--- src/rtl/cnt_all_one_tc.sv ---
// rtl/cnt_all_one_tc.sv - up-counter with registered terminal count, wrap pulse and sticky overflow
// Priority per cycle: clear, then load, then increment, else hold.
module cnt_all_one_tc #(
    parameter int width = 8,
    parameter int SAT   = 0
) (
    input  logic             clk_i,
    input  logic             rst_ni,
    input  logic             clr_i,
    input  logic             ld_i,
    input  logic [width-1:0] ld_val_i,
    input  logic             en_i,
    input  logic             ovf_clr_i,
    output logic [width-1:0] cnt_o,
    output logic             tc_o,
    output logic             wrap_o,
    output logic             ovf_o
);

    logic [width-1:0] r_cnt;
    logic             r_tc;
    logic             r_wrap;
    logic             r_ovf;

    logic [width-1:0] w_cnt_nxt;
    logic             w_tc_nxt;
    logic             w_wrap_nxt;
    logic             w_ovf_nxt;

    // r_tc already marks the current count as all-ones, so no second detector is needed
    always_comb begin
        w_cnt_nxt  = r_cnt;
        w_wrap_nxt = 1'b0;
        w_ovf_nxt  = r_ovf & ~ovf_clr_i;
        if (clr_i) begin
            w_cnt_nxt = '0;
            w_ovf_nxt = 1'b0;
        end else if (ld_i) begin
            w_cnt_nxt = ld_val_i;
        end else if (en_i) begin
            if (r_tc) begin
                w_ovf_nxt = 1'b1;
                if (SAT == 0) begin
                    w_cnt_nxt  = '0;
                    w_wrap_nxt = 1'b1;
                end
            end else begin
                w_cnt_nxt = r_cnt + width'(1);
            end
        end
    end

    assign w_tc_nxt = &w_cnt_nxt;

    always_ff @(posedge clk_i or negedge rst_ni) begin
        if (!rst_ni) begin
            r_cnt  <= '0;
            r_tc   <= 1'b0;
            r_wrap <= 1'b0;
            r_ovf  <= 1'b0;
        end else begin
            r_cnt  <= w_cnt_nxt;
            r_tc   <= w_tc_nxt;
            r_wrap <= w_wrap_nxt;
            r_ovf  <= w_ovf_nxt;
        end
    end

    assign cnt_o  = r_cnt;
    assign tc_o   = r_tc;
    assign wrap_o = r_wrap;
    assign ovf_o  = r_ovf;

endmodule
--- config.mk ---
export PLATFORM = asap7
export DESIGN_NAME = cnt_all_one_tc
export DESIGN_NICKNAME = d
export VERILOG_FILES = /design/src/rtl/cnt_all_one_tc.sv
export SDC_FILE = /design/constraint.sdc
export NUM_CORES = 1
export LEC_CHECK = 0
export BUFFER_PORTS_ARGS = -buffer_cell BUFx4_ASAP7_75t_R
export CORE_ASPECT_RATIO = 0.9
export CORE_UTILIZATION = 44
export CORNER = BC
export DETAILED_ROUTE_END_ITERATION = 6
export PLACE_DENSITY = 0.8
export RECOVER_POWER = 50
export SYNTH_ARGS = -nofsm -noshare
export SYNTH_HDL_FRONTEND = slang
export SYNTH_SLANG_ARGS = --single-unit
--- constraint.sdc ---
# times in ps, capacitances in fF
create_clock -name clk_i -period 190 [get_ports clk_i]
set_input_delay 19 -clock clk_i [delete_from_list [all_inputs] [get_ports clk_i]]
set_output_delay 19 -clock clk_i [all_outputs]
set_load 0.5 [all_outputs]
=== Word level (Yosys, flattened, before mapping) ===
Cells that the tools add are included.

* Bitwise gates (word level): 2
* Multiplexer cells: 12
* Add/sub/neg operators: 1
* Reductions and logical operators: 1

{| class="wikitable"
|+ Operators by type and width
! kind !! count
|-
| $mux W8 || 4
|-
| $add A8 B1 Y8 const B || 1
|-
| $mux W1 || 8
|-
| $reduce_and A8 Y1 || 1
|-
| $and A1 B1 Y1 || 1
|-
| $not A1 Y1 || 1
|}

* Word-level logic and storage cells: 20
* Register bits: 11
* Input port bits: 14

=== Depth between registers and ports, before layout ===
Gate-level depths: netlist of the first run.

* Word-level depth: 6
* Gate-level depth with buffers: 7
* Gate-level depth less buffers: 6

=== Worst setup path before layout of the first run ===
OpenSTA, ideal clock, no wires.

* Path kind: register to register
* From: reg r_cnt[2] (netlist: cnt_o[2])
* To: reg r_tc (netlist: tc_o)
* Setup slack: -19.2 ps
* Stages on the path, launching flop included: 8
* Data arrival time: 194.3 ps
* Clock period less this slack: 209.2 ps
* Buffers on the path: 1
* Setup time: 14.9 ps
* Cell sequence: DFFASRHQNx1 OR3x1 OR4x1 OR3x1 XNOR2x1 AO32x1 BUFx3 AND4x2

* Longest elaborated chain between the ends: 6

{| class="wikitable"
|+ RTL lines
! element !! RTL line !! source
|-
| start, declared || 20 || <nowiki>logic [width-1:0] r_cnt;</nowiki>
|-
| start signal, assigned || 62 || <nowiki>r_cnt <= w_cnt_nxt;</nowiki>
|-
| $add A8 B1 Y8 || 48 || <nowiki>w_cnt_nxt = r_cnt + width'(1);</nowiki>
|-
| $mux W8 || 41 || <nowiki>if (r_tc) begin</nowiki>
|-
| $mux W8 || 40 || <nowiki>end else if (en_i) begin</nowiki>
|-
| $mux W8 || 38 || <nowiki>end else if (ld_i) begin</nowiki>
|-
| $mux W8 || 35 || <nowiki>if (clr_i) begin</nowiki>
|-
| via w_cnt_nxt[7] || 25 || <nowiki>logic [width-1:0] w_cnt_nxt;</nowiki>
|-
| $reduce_and A8 Y1 || 53 || <nowiki>assign w_tc_nxt = &w_cnt_nxt;</nowiki>
|-
| via w_tc_nxt || 26 || <nowiki>logic w_tc_nxt;</nowiki>
|-
| end signal, assigned || 63 || <nowiki>r_tc <= w_tc_nxt;</nowiki>
|-
| end, declared || 21 || <nowiki>logic r_tc;</nowiki>
|}

The timed path passes the listed nets, and every way through them passes these cells.

=== Final worst setup path of the first run ===
* From: reg r_cnt[2] (netlist: cnt_o[2])
* To: reg r_tc (netlist: tc_o)

* Longest elaborated chain between the ends: 6

{| class="wikitable"
|+ RTL lines
! element !! RTL line
|-
| $add A8 B1 Y8 || 48
|-
| $mux W8 || 41
|-
| $mux W8 (*) || 40
|-
| $mux W8 (*) || 38
|-
| $mux W8 (*) || 35
|-
| $reduce_and A8 Y1 (*) || 53
|-
| via w_tc_nxt || 26
|}

The timed path passes the listed nets; every way through them passes the cells marked *.

==> flow_metrics.env, run 1 <==
export IMPL_wl_m4_microns=21
export IMPL_dpl_hpwl_microns=163.1
export IMPL_seq_power_share_pct=36.1
export IMPL_cts_buffer_depth=2
export IMPL_firstDrtPassIters=2
export IMPL_slew_headroom_pct=88.74
export IMPL_clkLatencyLatePin_ps=30
export IMPL_path_cells="BUFx3 > OR4x1 > XNOR2x2 > AO22x2 > AND5x1 > AND4x2"
export IMPL_rsz0062_at_grt="true"
export IMPL_start_kind="register"
export IMPL_grt_max_degree=13
export IMPL_n_antenna_cell=0
export IMPL_internal_power_w=0.0001205
export IMPL_ys_ff_latch=11
export IMPL_drive_gt1_share_pct=46.22
export IMPL_via_per_inst=5.604
export IMPL_worst_endpoint_required_ps=207
export IMPL_vias=835
export IMPL_slew_viol_final=0
export IMPL_synthCells=71
export IMPL_crit_family="simple AND/OR/NAND/NOR gates"
export IMPL_avgRoutedWirePerCell_microns=1.396
export IMPL_combPwrFrac_pct=30.7
export IMPL_grt_use_m4_pct=2.224
export IMPL_initial_core_util_pct=48.09
export IMPL_fmax_ghz=5.027
export IMPL_grt_pass1_wl_microns=344
export IMPL_vdd_drop_max_v=0.003303
export IMPL_crit_path_max_incr_delay_ps=44
export IMPL_nets=134
export IMPL_ant_nets=0
export IMPL_tightest_slew_ps=36.03
export IMPL_grtUsageTotal_pct=6.196
export IMPL_max_cap_violations=0
export IMPL_cts_sinks=11
export IMPL_final_area_sq_um=14.29
export IMPL_avgSynthCellArea_sq_um=0.1318
export IMPL_yosysWarnings=1
export IMPL_cts_root_buffer="BUFx2"
export IMPL_critPathBufInv=1
export IMPL_cts_tree="built"
export IMPL_clkPwrFrac_pct=33.2
export IMPL_wl_m3_microns=98
export IMPL_core_region_area_sq_um=19.46
export IMPL_cp_max_fo=3
export IMPL_drt_total_wl_microns=208
export IMPL_skew_ps=1.686
export IMPL_path_clk_slew_ps=15
export IMPL_violations="setup timing"
export IMPL_synth_top_cell_area_share_pct=44.55
export IMPL_die_h_microns=6.375
export IMPL_ys_types=22
export IMPL_seq_area_frac_synth_pct=44.55
export IMPL_grt_busiest_layer="M2"
export IMPL_drtIter0Drc=4
export IMPL_dieArea_sq_um=43.74
export IMPL_fin_crit_sh_pct=104.7
export IMPL_status="finished with violations"
export IMPL_arrival_ps=216
export IMPL_yosys_area_top_type="DFFASRHQNx1"
export IMPL_hold_viol=0
export IMPL_first_global_vias=778
export IMPL_finalSetupViolations=1
export IMPL_grt_m3_usage_pct=11.09
export IMPL_slowest_stage="DFFASRHQNx1"
export IMPL_yosys_top_cells_area="DFFASRHQNx1 (45%), AND2x2 (7.5%), INVx1 (7.5%), OR3x1 (6.5%), AO32x1 (5.0%)"
export IMPL_drc_errors=0
export IMPL_leakagePower_nw=7.575
export IMPL_critPathCaptureType="register"
export IMPL_hold_path_class="in2reg"
export IMPL_post_route_util_pct=73.41
export IMPL_io_pins=25
export IMPL_dpl_instance_area_sq_um=13.57
export IMPL_p_sw_w=0.00005587
export IMPL_place_congestion=0.4873
export IMPL_num_rows=15
export IMPL_cts_made_buffers=3
export IMPL_syn2layout_area_growth_pct=52.65
export IMPL_htreeDepth=1
export IMPL_grt_ovfl_total=0
export IMPL_wl_m2_microns=77
export IMPL_power_density_mw_per_mm2=12340
export IMPL_setup_ws_ps=-8.939
export IMPL_die_width_microns=6.861
export IMPL_synth_area_sq_um=9.360
export IMPL_path_class="reg2reg"
export IMPL_layout_min_cycle_time_ps=198.9
export IMPL_rrSetupSlack_ps=-9
export IMPL_swShare_pct=31.68
export IMPL_numPortBuffers=24
export IMPL_m2_usage_pct=13.98
-- registers in the layout, indices dropped and copies added (netlist names) --
register / flops
ovf_o: 1
wrap_o: 1
cnt_o: 8
tc_o: 1
-- area by class of cell --
cell class                 count  area [sq um]
tie                           11        0.4811
fill                         108         5.176
inverter                      16        0.6998
sequential                    11         4.170
timing repair buffer          36         3.470
clock buffer                   4        0.2916
tap                           30        0.8748
multi-input combinational     41         4.301
-- power groups by stage --
stage	logic, W	clock network, W	registers, W
after floorplan	0.0000250	0	0.0000657
after global placement	0.0000501	0	0.0000651
after detailed placement	0.0000505	0	0.0000651
after CTS	0.0000519	0.0000582	0.0000637
after global routing	0.0000565	0.0000617	0.0000637
final	0.0000542	0.0000586	0.0000636
-- final timing paths --
check / startpoint / to / depth (start not counted)
setup / recovery: cnt_o[2] / tc_o / 6
hold / removal: ovf_clr_i / ovf_o / 3
setup reg to reg: cnt_o[2] / tc_o / 6
hold reg to reg: ovf_o / ovf_o / 2
max in group asynchronous: rst_ni / cnt_o[1] / 3
min in group asynchronous: rst_ni / cnt_o[4] / 3
-- per-layer routing --
layer,up-vias,part of all wire (%)
M2,431,37
M6,0,0
M3,64,47
M1,321,-
M5,0,5.3
M7,-,0
M4,19,10
-- layout by cell type, fill, tap and decap left out, drive strengths merged, types with 2 or more instances in the layout --
cell type and instances:
BUF 40, INV 16, DFFASRHQN 11, TIEHI 11, AND2 8, OR3 7, AO32 4, OR4 3
XNOR2 3, NOR2 2, OAI21 2, NAND2 2, AND3 2, AO22 2
-- metrics by stage --
stage	power, W	setup TNS (ps)	std cells	hold slack (ps)	setup WS (ps)
global placement	0.0001152	-6.589	140	28.37	-6.589
CTS	0.0001738	-7.968	146	6.838	-7.968
detailed placement	0.0001156	-6.759	140	28.62	-6.759
global route	0.0001819	-13.51	149	5.224	-13.51
floorplan	0.00009064	-15.72	81	2.097	-15.72
finish	0.0001764	-8.939	149	6.862	-8.939
-- worst register-to-register path, stage by stage (launching register included) --
cell and delay (ps):
DFFASRHQNx1 44, BUFx3 17, OR4x1 31, XNOR2x2 23, AO22x2 16, AND5x1 29, AND4x2 26
-- synth_stat cells --
cell type	count
AND2x2	8
AND3x1	2
AND4x2	1
AND5x1	1
AO21x1	1
AO22x1	2
AO32x1	4
BUFx2	1
BUFx3	1
DFFASRHQNx1	11
INVx1	16
NAND2x1	2
NOR2x1	2
OA211x2	1
OA21x2	1
OA22x2	1
OAI21x1	2
OR3x1	7
OR4x1	3
TIEHIx1	1
XNOR2x1	1
XNOR2x2	2
-- cells by family (layout without fill, tap and decap cells) --
family | count (synthesis) | in the layout | synth area share [%]
AND/OR/NAND/NOR | 26 | 26 | 25.39
other | 1 | 11 | 0.4673
AO/OA/AOI/OAI | 12 | 12 | 15.11
flip-flops | 11 | 11 | 44.55
XOR/XNOR | 3 | 3 | 5.296
buffers and inverters | 18 | 56 | 9.190
-- timing repair --
| action | CTS | global route |
|---|---|---|
| endpoints found under the setup margin | 1 | 1 |
| pin swaps | 2 | 6 |
| hold endpoints to repair | 11 | 0 |
| setup buffers | 0 | 3 |
| hold buffers | 2 | 0 |
| resized for setup | 1 | 0 |
| gates cloned | 0 | 0 |
No activity file was read; power rests on OpenSTA's default activity.
==> inputs of run 2 (changes only) <==
--- a/config.mk
+++ b/config.mk
@@ -6,12 +6,12 @@
 export NUM_CORES = 1
 export LEC_CHECK = 0
 export BUFFER_PORTS_ARGS = -buffer_cell BUFx4_ASAP7_75t_R
-export CORE_ASPECT_RATIO = 0.9
-export CORE_UTILIZATION = 44
+export CORE_UTILIZATION = 53
 export CORNER = BC
 export DETAILED_ROUTE_END_ITERATION = 6
-export PLACE_DENSITY = 0.8
+export PLACE_DENSITY = 0.9
 export RECOVER_POWER = 50
+export SETUP_SLACK_MARGIN = 20.0
 export SYNTH_ARGS = -nofsm -noshare
 export SYNTH_HDL_FRONTEND = slang
 export SYNTH_SLANG_ARGS = --single-unit
==> constraint.sdc (replaced) <==
# times in ps, capacitances in fF
create_clock -name clk_i -period 240 [get_ports clk_i]
set_input_delay 24 -clock clk_i [delete_from_list [all_inputs] [get_ports clk_i]]
set_output_delay 24 -clock clk_i [all_outputs]
set_load 0.5 [all_outputs]
==> run 2 against run 1 <==
  * The flow now finishes without violations
  * Register-to-register slack better by 40 ps
  * First-iteration DRC count rose to 4.5 times the previous value
  * Largest cell class unchanged
  * Critical path type unchanged
  * Routed wire length is 4.8% lower
  * Design area down 6.9%
  * Setup slack better by 40 ps
  * Clock power down 23%
  * Sequential power decreased by 19%
==> flow_metrics.env, run 2 (synthesis results as in run 1) <==
export IMPL_dpl_hpwl_microns=160.9
export IMPL_drc_errors=0
export IMPL_die_h_microns=6.202
export IMPL_drt_total_wl_microns=198
export IMPL_firstDrtPassIters=3
export IMPL_num_rows=15
export IMPL_swShare_pct=31.50
export IMPL_status="completed"
export IMPL_cp_max_fo=5
export IMPL_nets=123
export IMPL_skew_ps=1.380
export IMPL_path_class="reg2reg"
export IMPL_wl_m2_microns=61
export IMPL_ant_nets=0
export IMPL_max_cap_violations=0
export IMPL_clkLatencyLatePin_ps=30
export IMPL_htreeDepth=1
export IMPL_dpl_worst_slack_ps=34.48
export IMPL_die_width_microns=6.202
export IMPL_place_congestion=0.5083
export IMPL_grt_ovfl_total=0
export IMPL_rr_startpoint="cnt_o[2]"
export IMPL_post_cts_setup_buffers=0
export IMPL_wl_m4_microns=30
export IMPL_p_sw_w=0.00004174
export IMPL_final_area_sq_um=13.30
export IMPL_grt_max_degree=13
export IMPL_fin_crit_sh_pct=87.04
export IMPL_grtUsageTotal_pct=7.386
export IMPL_slew_headroom_pct=86.23
export IMPL_cts_sinks=11
export IMPL_internal_power_w=0.00009074
export IMPL_dieArea_sq_um=38.46
export IMPL_finalSetupViolations=0
export IMPL_layout_min_cycle_time_ps=208.9
export IMPL_leakagePower_nw=6.412
export IMPL_grt_pass1_wl_microns=332
export IMPL_first_global_vias=732
export IMPL_io_pins=25
export IMPL_hold_path_class="in2async"
export IMPL_tightest_slew_ps=44.07
export IMPL_arrival_ps=225
export IMPL_rrSetupSlack_ps=31
export IMPL_tns_ps=0
export IMPL_start_kind="register"
export IMPL_power_density_mw_per_mm2=9964
export IMPL_n_antenna_cell=0
export IMPL_final_common_cell="BUFx4"
export IMPL_path_clk_slew_ps=15
export IMPL_vias=755
export IMPL_via_per_inst=5.471
export IMPL_worst_endpoint_required_ps=257
export IMPL_dpl_instance_area_sq_um=12.96
export IMPL_cts_buffer_depth=2
export IMPL_core_region_area_sq_um=16.84
export IMPL_drive_gt1_share_pct=39.81
export IMPL_largest_reg_flops=8
export IMPL_numPortBuffers=24
export IMPL_clkPwrFrac_pct=34.1
export IMPL_avgRoutedWirePerCell_microns=1.435
export IMPL_mostFrequentLayoutCells="BUFx4 (23), INVx1 (16), DFFASRHQNx1 (11), TIEHIx1 (11), AND2x2 (8)"
export IMPL_cts_tree="built"
export IMPL_wl_m3_microns=93
export IMPL_combPwrFrac_pct=27.1
export IMPL_cts_root_buffer="BUFx2"
export IMPL_fmax_ghz=4.787
export IMPL_initial_core_util_pct=55.58
export IMPL_seq_power_share_pct=38.8
export IMPL_rr_endpoint="tc_o"
export IMPL_rsz0062_at_grt="false"
export IMPL_setup_ws_ps=31.10
export IMPL_hold_viol=0
export IMPL_syn2layout_area_growth_pct=42.06
export IMPL_cts_made_buffers=3
export IMPL_ff2ff_path_depth=6
export IMPL_critPathCaptureType="register"
export IMPL_drtIter0Drc=18
export IMPL_slew_viol_final=0
export IMPL_vdd_drop_max_v=0.002714
[run 2: cell count changes in the layout (fill, tap and decap cells not counted), sizes merged]
cell | previous run | this run
BUF | 40 | 29
[run 2: worst max-delay path by stage]
stage	from	endpoint	slack [ps]	cells after the start
after floorplan	cnt_o[2]	tc_o	31	7
after global placement	cnt_o[2]	tc_o	37	6
after detailed placement	cnt_o[2]	tc_o	34	6
after CTS	cnt_o[2]	tc_o	32	6
after global routing	cnt_o[2]	tc_o	27	6
final	cnt_o[2]	tc_o	31	6
[run 2: layout make-up]
type / count / area, sq um
clock buffers: 4 / 0.2916
fillers: 90 / 3.543
inverters: 16 / 0.6998
multi-input cells: 41 / 4.287
flip-flops and latches: 11 / 4.170
well taps: 30 / 0.8748
tie cells: 11 / 0.4811
repair buffers: 25 / 2.493
[run 2: timing repair]
action,4_1_cts,5_1_grt
hold endpoints to repair,11,0
gates resized for setup,0,0
hold buffers,1,0
[run 2: per-stage QoR]
stage            power, W  hold slack [ps]  instances  utilization [%]
2_1_floorplan  0.00007176            7.097         81                -
3_3_place_gp   0.00008771            33.62        133            76.97
3_5_place_dp   0.00008813            33.53        133            76.97
4_1_cts         0.0001327            3.663        138            79.13
5_1_grt         0.0001367            5.021        138            78.96
6_report        0.0001325            4.734        138            78.96
[run 2: power groups by stage]
stage	Combinational, W	Clock [W]	Sequential (W)
final	0.0000360	0.0000452	0.0000514
after global routing	0.0000376	0.0000475	0.0000515
after CTS	0.0000362	0.0000452	0.0000513
after detailed placement	0.0000357	0	0.0000525
after global placement	0.0000354	0	0.0000523
after floorplan	0.0000198	0	0.0000520
[run 2: worst max-delay path, stage by stage (launching register included)]
cell and delay [ps]:
DFFASRHQNx1 52, OR3x1 24, OR4x1 37, OR3x1 27
XNOR2x1 9, AO32x1 20, AND4x2 26
[run 2: layer usage]
layer | track usage, % | vias to the layer above | share of wire [%]
M1 | - | 298 | -
M2 | 14.47 | 379 | 31
M3 | 14.01 | 61 | 47
M4 | 4.801 | 17 | 15
M5 | 3.361 | 0 | 6.1
M6 | 0 | 0 | 0
M7 | 0 | - | 0
==> inputs of run 3 (changes only) <==
--- a/config.mk
+++ b/config.mk
@@ -6,10 +6,12 @@
 export NUM_CORES = 1
 export LEC_CHECK = 0
 export BUFFER_PORTS_ARGS = -buffer_cell BUFx4_ASAP7_75t_R
-export CORE_UTILIZATION = 53
+export CORE_ASPECT_RATIO = 0.9
+export CORE_UTILIZATION = 31
 export CORNER = BC
+export CTS_BUF_LIST = BUFx8_ASAP7_75t_R
 export DETAILED_ROUTE_END_ITERATION = 6
-export PLACE_DENSITY = 0.9
+export PLACE_DENSITY = 0.61
 export RECOVER_POWER = 50
 export SETUP_SLACK_MARGIN = 20.0
 export SYNTH_ARGS = -nofsm -noshare
==> run 3 against run 2 <==
  * Clock skew decreased by 0.71 ps
  * Register-to-register slack improved by 2 ps
  * Sequential cell count unchanged
  * Critical path type unchanged
  * Largest power group is now clock
  * Highest routed layer unchanged
==> flow_metrics.env, run 3 (synthesis results as in run 1) <==
export IMPL_ff2ff_path_depth=6
export IMPL_internal_power_w=0.0001264
export IMPL_drive_gt1_share_pct=38.89
export IMPL_layout_min_cycle_time_ps=206.8
export IMPL_initial_core_util_pct=31.88
export IMPL_ant_nets=0
export IMPL_slew_headroom_pct=86.06
export IMPL_numPortBuffers=24
export IMPL_finalSetupViolations=0
export IMPL_wl_m4_microns=16
export IMPL_p_sw_w=0.00004338
export IMPL_drt_total_wl_microns=199
export IMPL_hold_viol=0
export IMPL_mostFrequentLayoutCells="BUFx4 (23), INVx1 (17), DFFASRHQNx1 (11), TIEHIx1 (11), AND2x2 (8)"
export IMPL_n_antenna_cell=0
export IMPL_syn2layout_area_growth_pct=47.51
export IMPL_max_cap_violations=0
export IMPL_rr_endpoint="tc_o"
export IMPL_path_clk_slew_ps=8
export IMPL_fin_crit_sh_pct=86.17
export IMPL_io_pins=25
export IMPL_seq_power_share_pct=30.5
export IMPL_arrival_ps=225
export IMPL_wl_m3_microns=87
export IMPL_tightest_slew_ps=44.60
export IMPL_largest_reg_flops=8
export IMPL_dieArea_sq_um=56.20
export IMPL_final_common_cell="BUFx4"
export IMPL_path_class="reg2reg"
export IMPL_cts_root_buffer="BUFx8"
export IMPL_firstDrtPassIters=2
export IMPL_cts_buffer_depth=2
export IMPL_hold_path_class="in2async"
export IMPL_fmax_ghz=4.835
export IMPL_clkLatencyLatePin_ps=32
export IMPL_num_rows=19
export IMPL_die_h_microns=7.213
export IMPL_startpoint="cnt_o[2]"
export IMPL_critPathCaptureType="register"
export IMPL_vias=760
export IMPL_grtUsageTotal_pct=4.749
export IMPL_grt_pass1_wl_microns=329
export IMPL_slew_viol_final=0
export IMPL_final_area_sq_um=13.81
export IMPL_drtIter0Drc=20
export IMPL_power_density_mw_per_mm2=12290
export IMPL_cts_sinks=11
export IMPL_cp_max_fo=5
export IMPL_worst_endpoint_required_ps=258
export IMPL_dpl_instance_area_sq_um=13.19
export IMPL_grt_ovfl_total=0
export IMPL_first_global_vias=779
export IMPL_place_congestion=0.4679
export IMPL_cts_resized=0
export IMPL_htreeDepth=1
export IMPL_nets=123
export IMPL_rrSetupSlack_ps=33
export IMPL_die_width_microns=7.792
export IMPL_dpl_hpwl_microns=162.8
export IMPL_wl_m2_microns=82
export IMPL_status="completed"
export IMPL_endpoint="tc_o"
export IMPL_clkPwrFrac_pct=48.4
export IMPL_drc_errors=0
export IMPL_avgRoutedWirePerCell_microns=1.363
export IMPL_combPwrFrac_pct=21.1
export IMPL_skew_ps=0.6744
export IMPL_vdd_drop_max_v=0.005088
export IMPL_leakagePower_nw=6.711
export IMPL_swShare_pct=25.56
export IMPL_tns_ps=0
export IMPL_grt_max_degree=13
export IMPL_rsz0062_at_grt="false"
export IMPL_start_kind="register"
export IMPL_core_region_area_sq_um=29.36
export IMPL_highest_layer="M5"
export IMPL_rr_startpoint="cnt_o[2]"
export IMPL_holdWs_ps=4.444
export IMPL_via_per_inst=5.205
export IMPL_post_cts_setup_buffers=0
export IMPL_cts_made_buffers=3
export IMPL_cts_tree="built"
run 3: changes by cell type in the layout (fill, tap and decap cells not counted):
cell	before	now
BUFx2	6	2
INVx1	16	17
BUFx8	0	3
run 3: stage by stage:
stage               util, %  total power (W)  instances  setup slack, ps
floorplan                 -       0.00007176         81            30.79
global placement      44.94       0.00008808        141            36.77
detailed placement    44.94       0.00008827        141            34.36
CTS                   47.12        0.0001706        146            33.23
global route          47.02        0.0001748        146            28.60
finish                47.02        0.0001697        146            33.19
run 3: worst min path at each step:
stage                start        to  slack [ps]  cells past startpoint
global placement    rst_ni  cnt_o[2]          34                      1
global route        rst_ni  cnt_o[3]           5                      2
floorplan           rst_ni  cnt_o[0]           7                      0
CTS                 rst_ni  cnt_o[3]           4                      2
detailed placement  rst_ni  cnt_o[4]          33                      1
finish              rst_ni  cnt_o[2]           4                      2
run 3: per-layer routing:
layer,up-vias,track usage [%]
M7,-,0
M3,42,8.754
M4,17,1.589
M1,300,-
M2,401,10.43
M6,0,0
M5,0,2.773
run 3: critical path: stages, from the launching register on:
cell         delay [ps]
DFFASRHQNx1          49
OR3x1                24
OR4x1                37
OR3x1                27
XNOR2x1               9
AO32x1               21
AND4x2               26
run 3: layout make-up:
type	count	area, sq um
Clock inverter	1	0.04374
Fill cell	166	15.56
Timing Repair Buffer	25	2.493
Tie cell	11	0.4811
Tap cell	38	1.108
Clock buffer	3	0.5249
Inverter	16	0.6998
Multi-Input combinational cell	41	4.287
Sequential cell	11	4.170
run 3: what timing repair did:
item	4_1_cts	5_1_grt
hold buffers	1	0
endpoints found under the setup margin	0	0
endpoints found under the hold margin	11	0
run 3: power groups by stage:
stage               combinational [W]  clock [W]  sequential, W
finish                      0.0000359  0.0000821      0.0000518
global route                0.0000378  0.0000850      0.0000520
CTS                         0.0000362  0.0000825      0.0000518
detailed placement          0.0000358          0      0.0000525
global placement            0.0000356          0      0.0000524
floorplan                   0.0000198          0      0.0000520
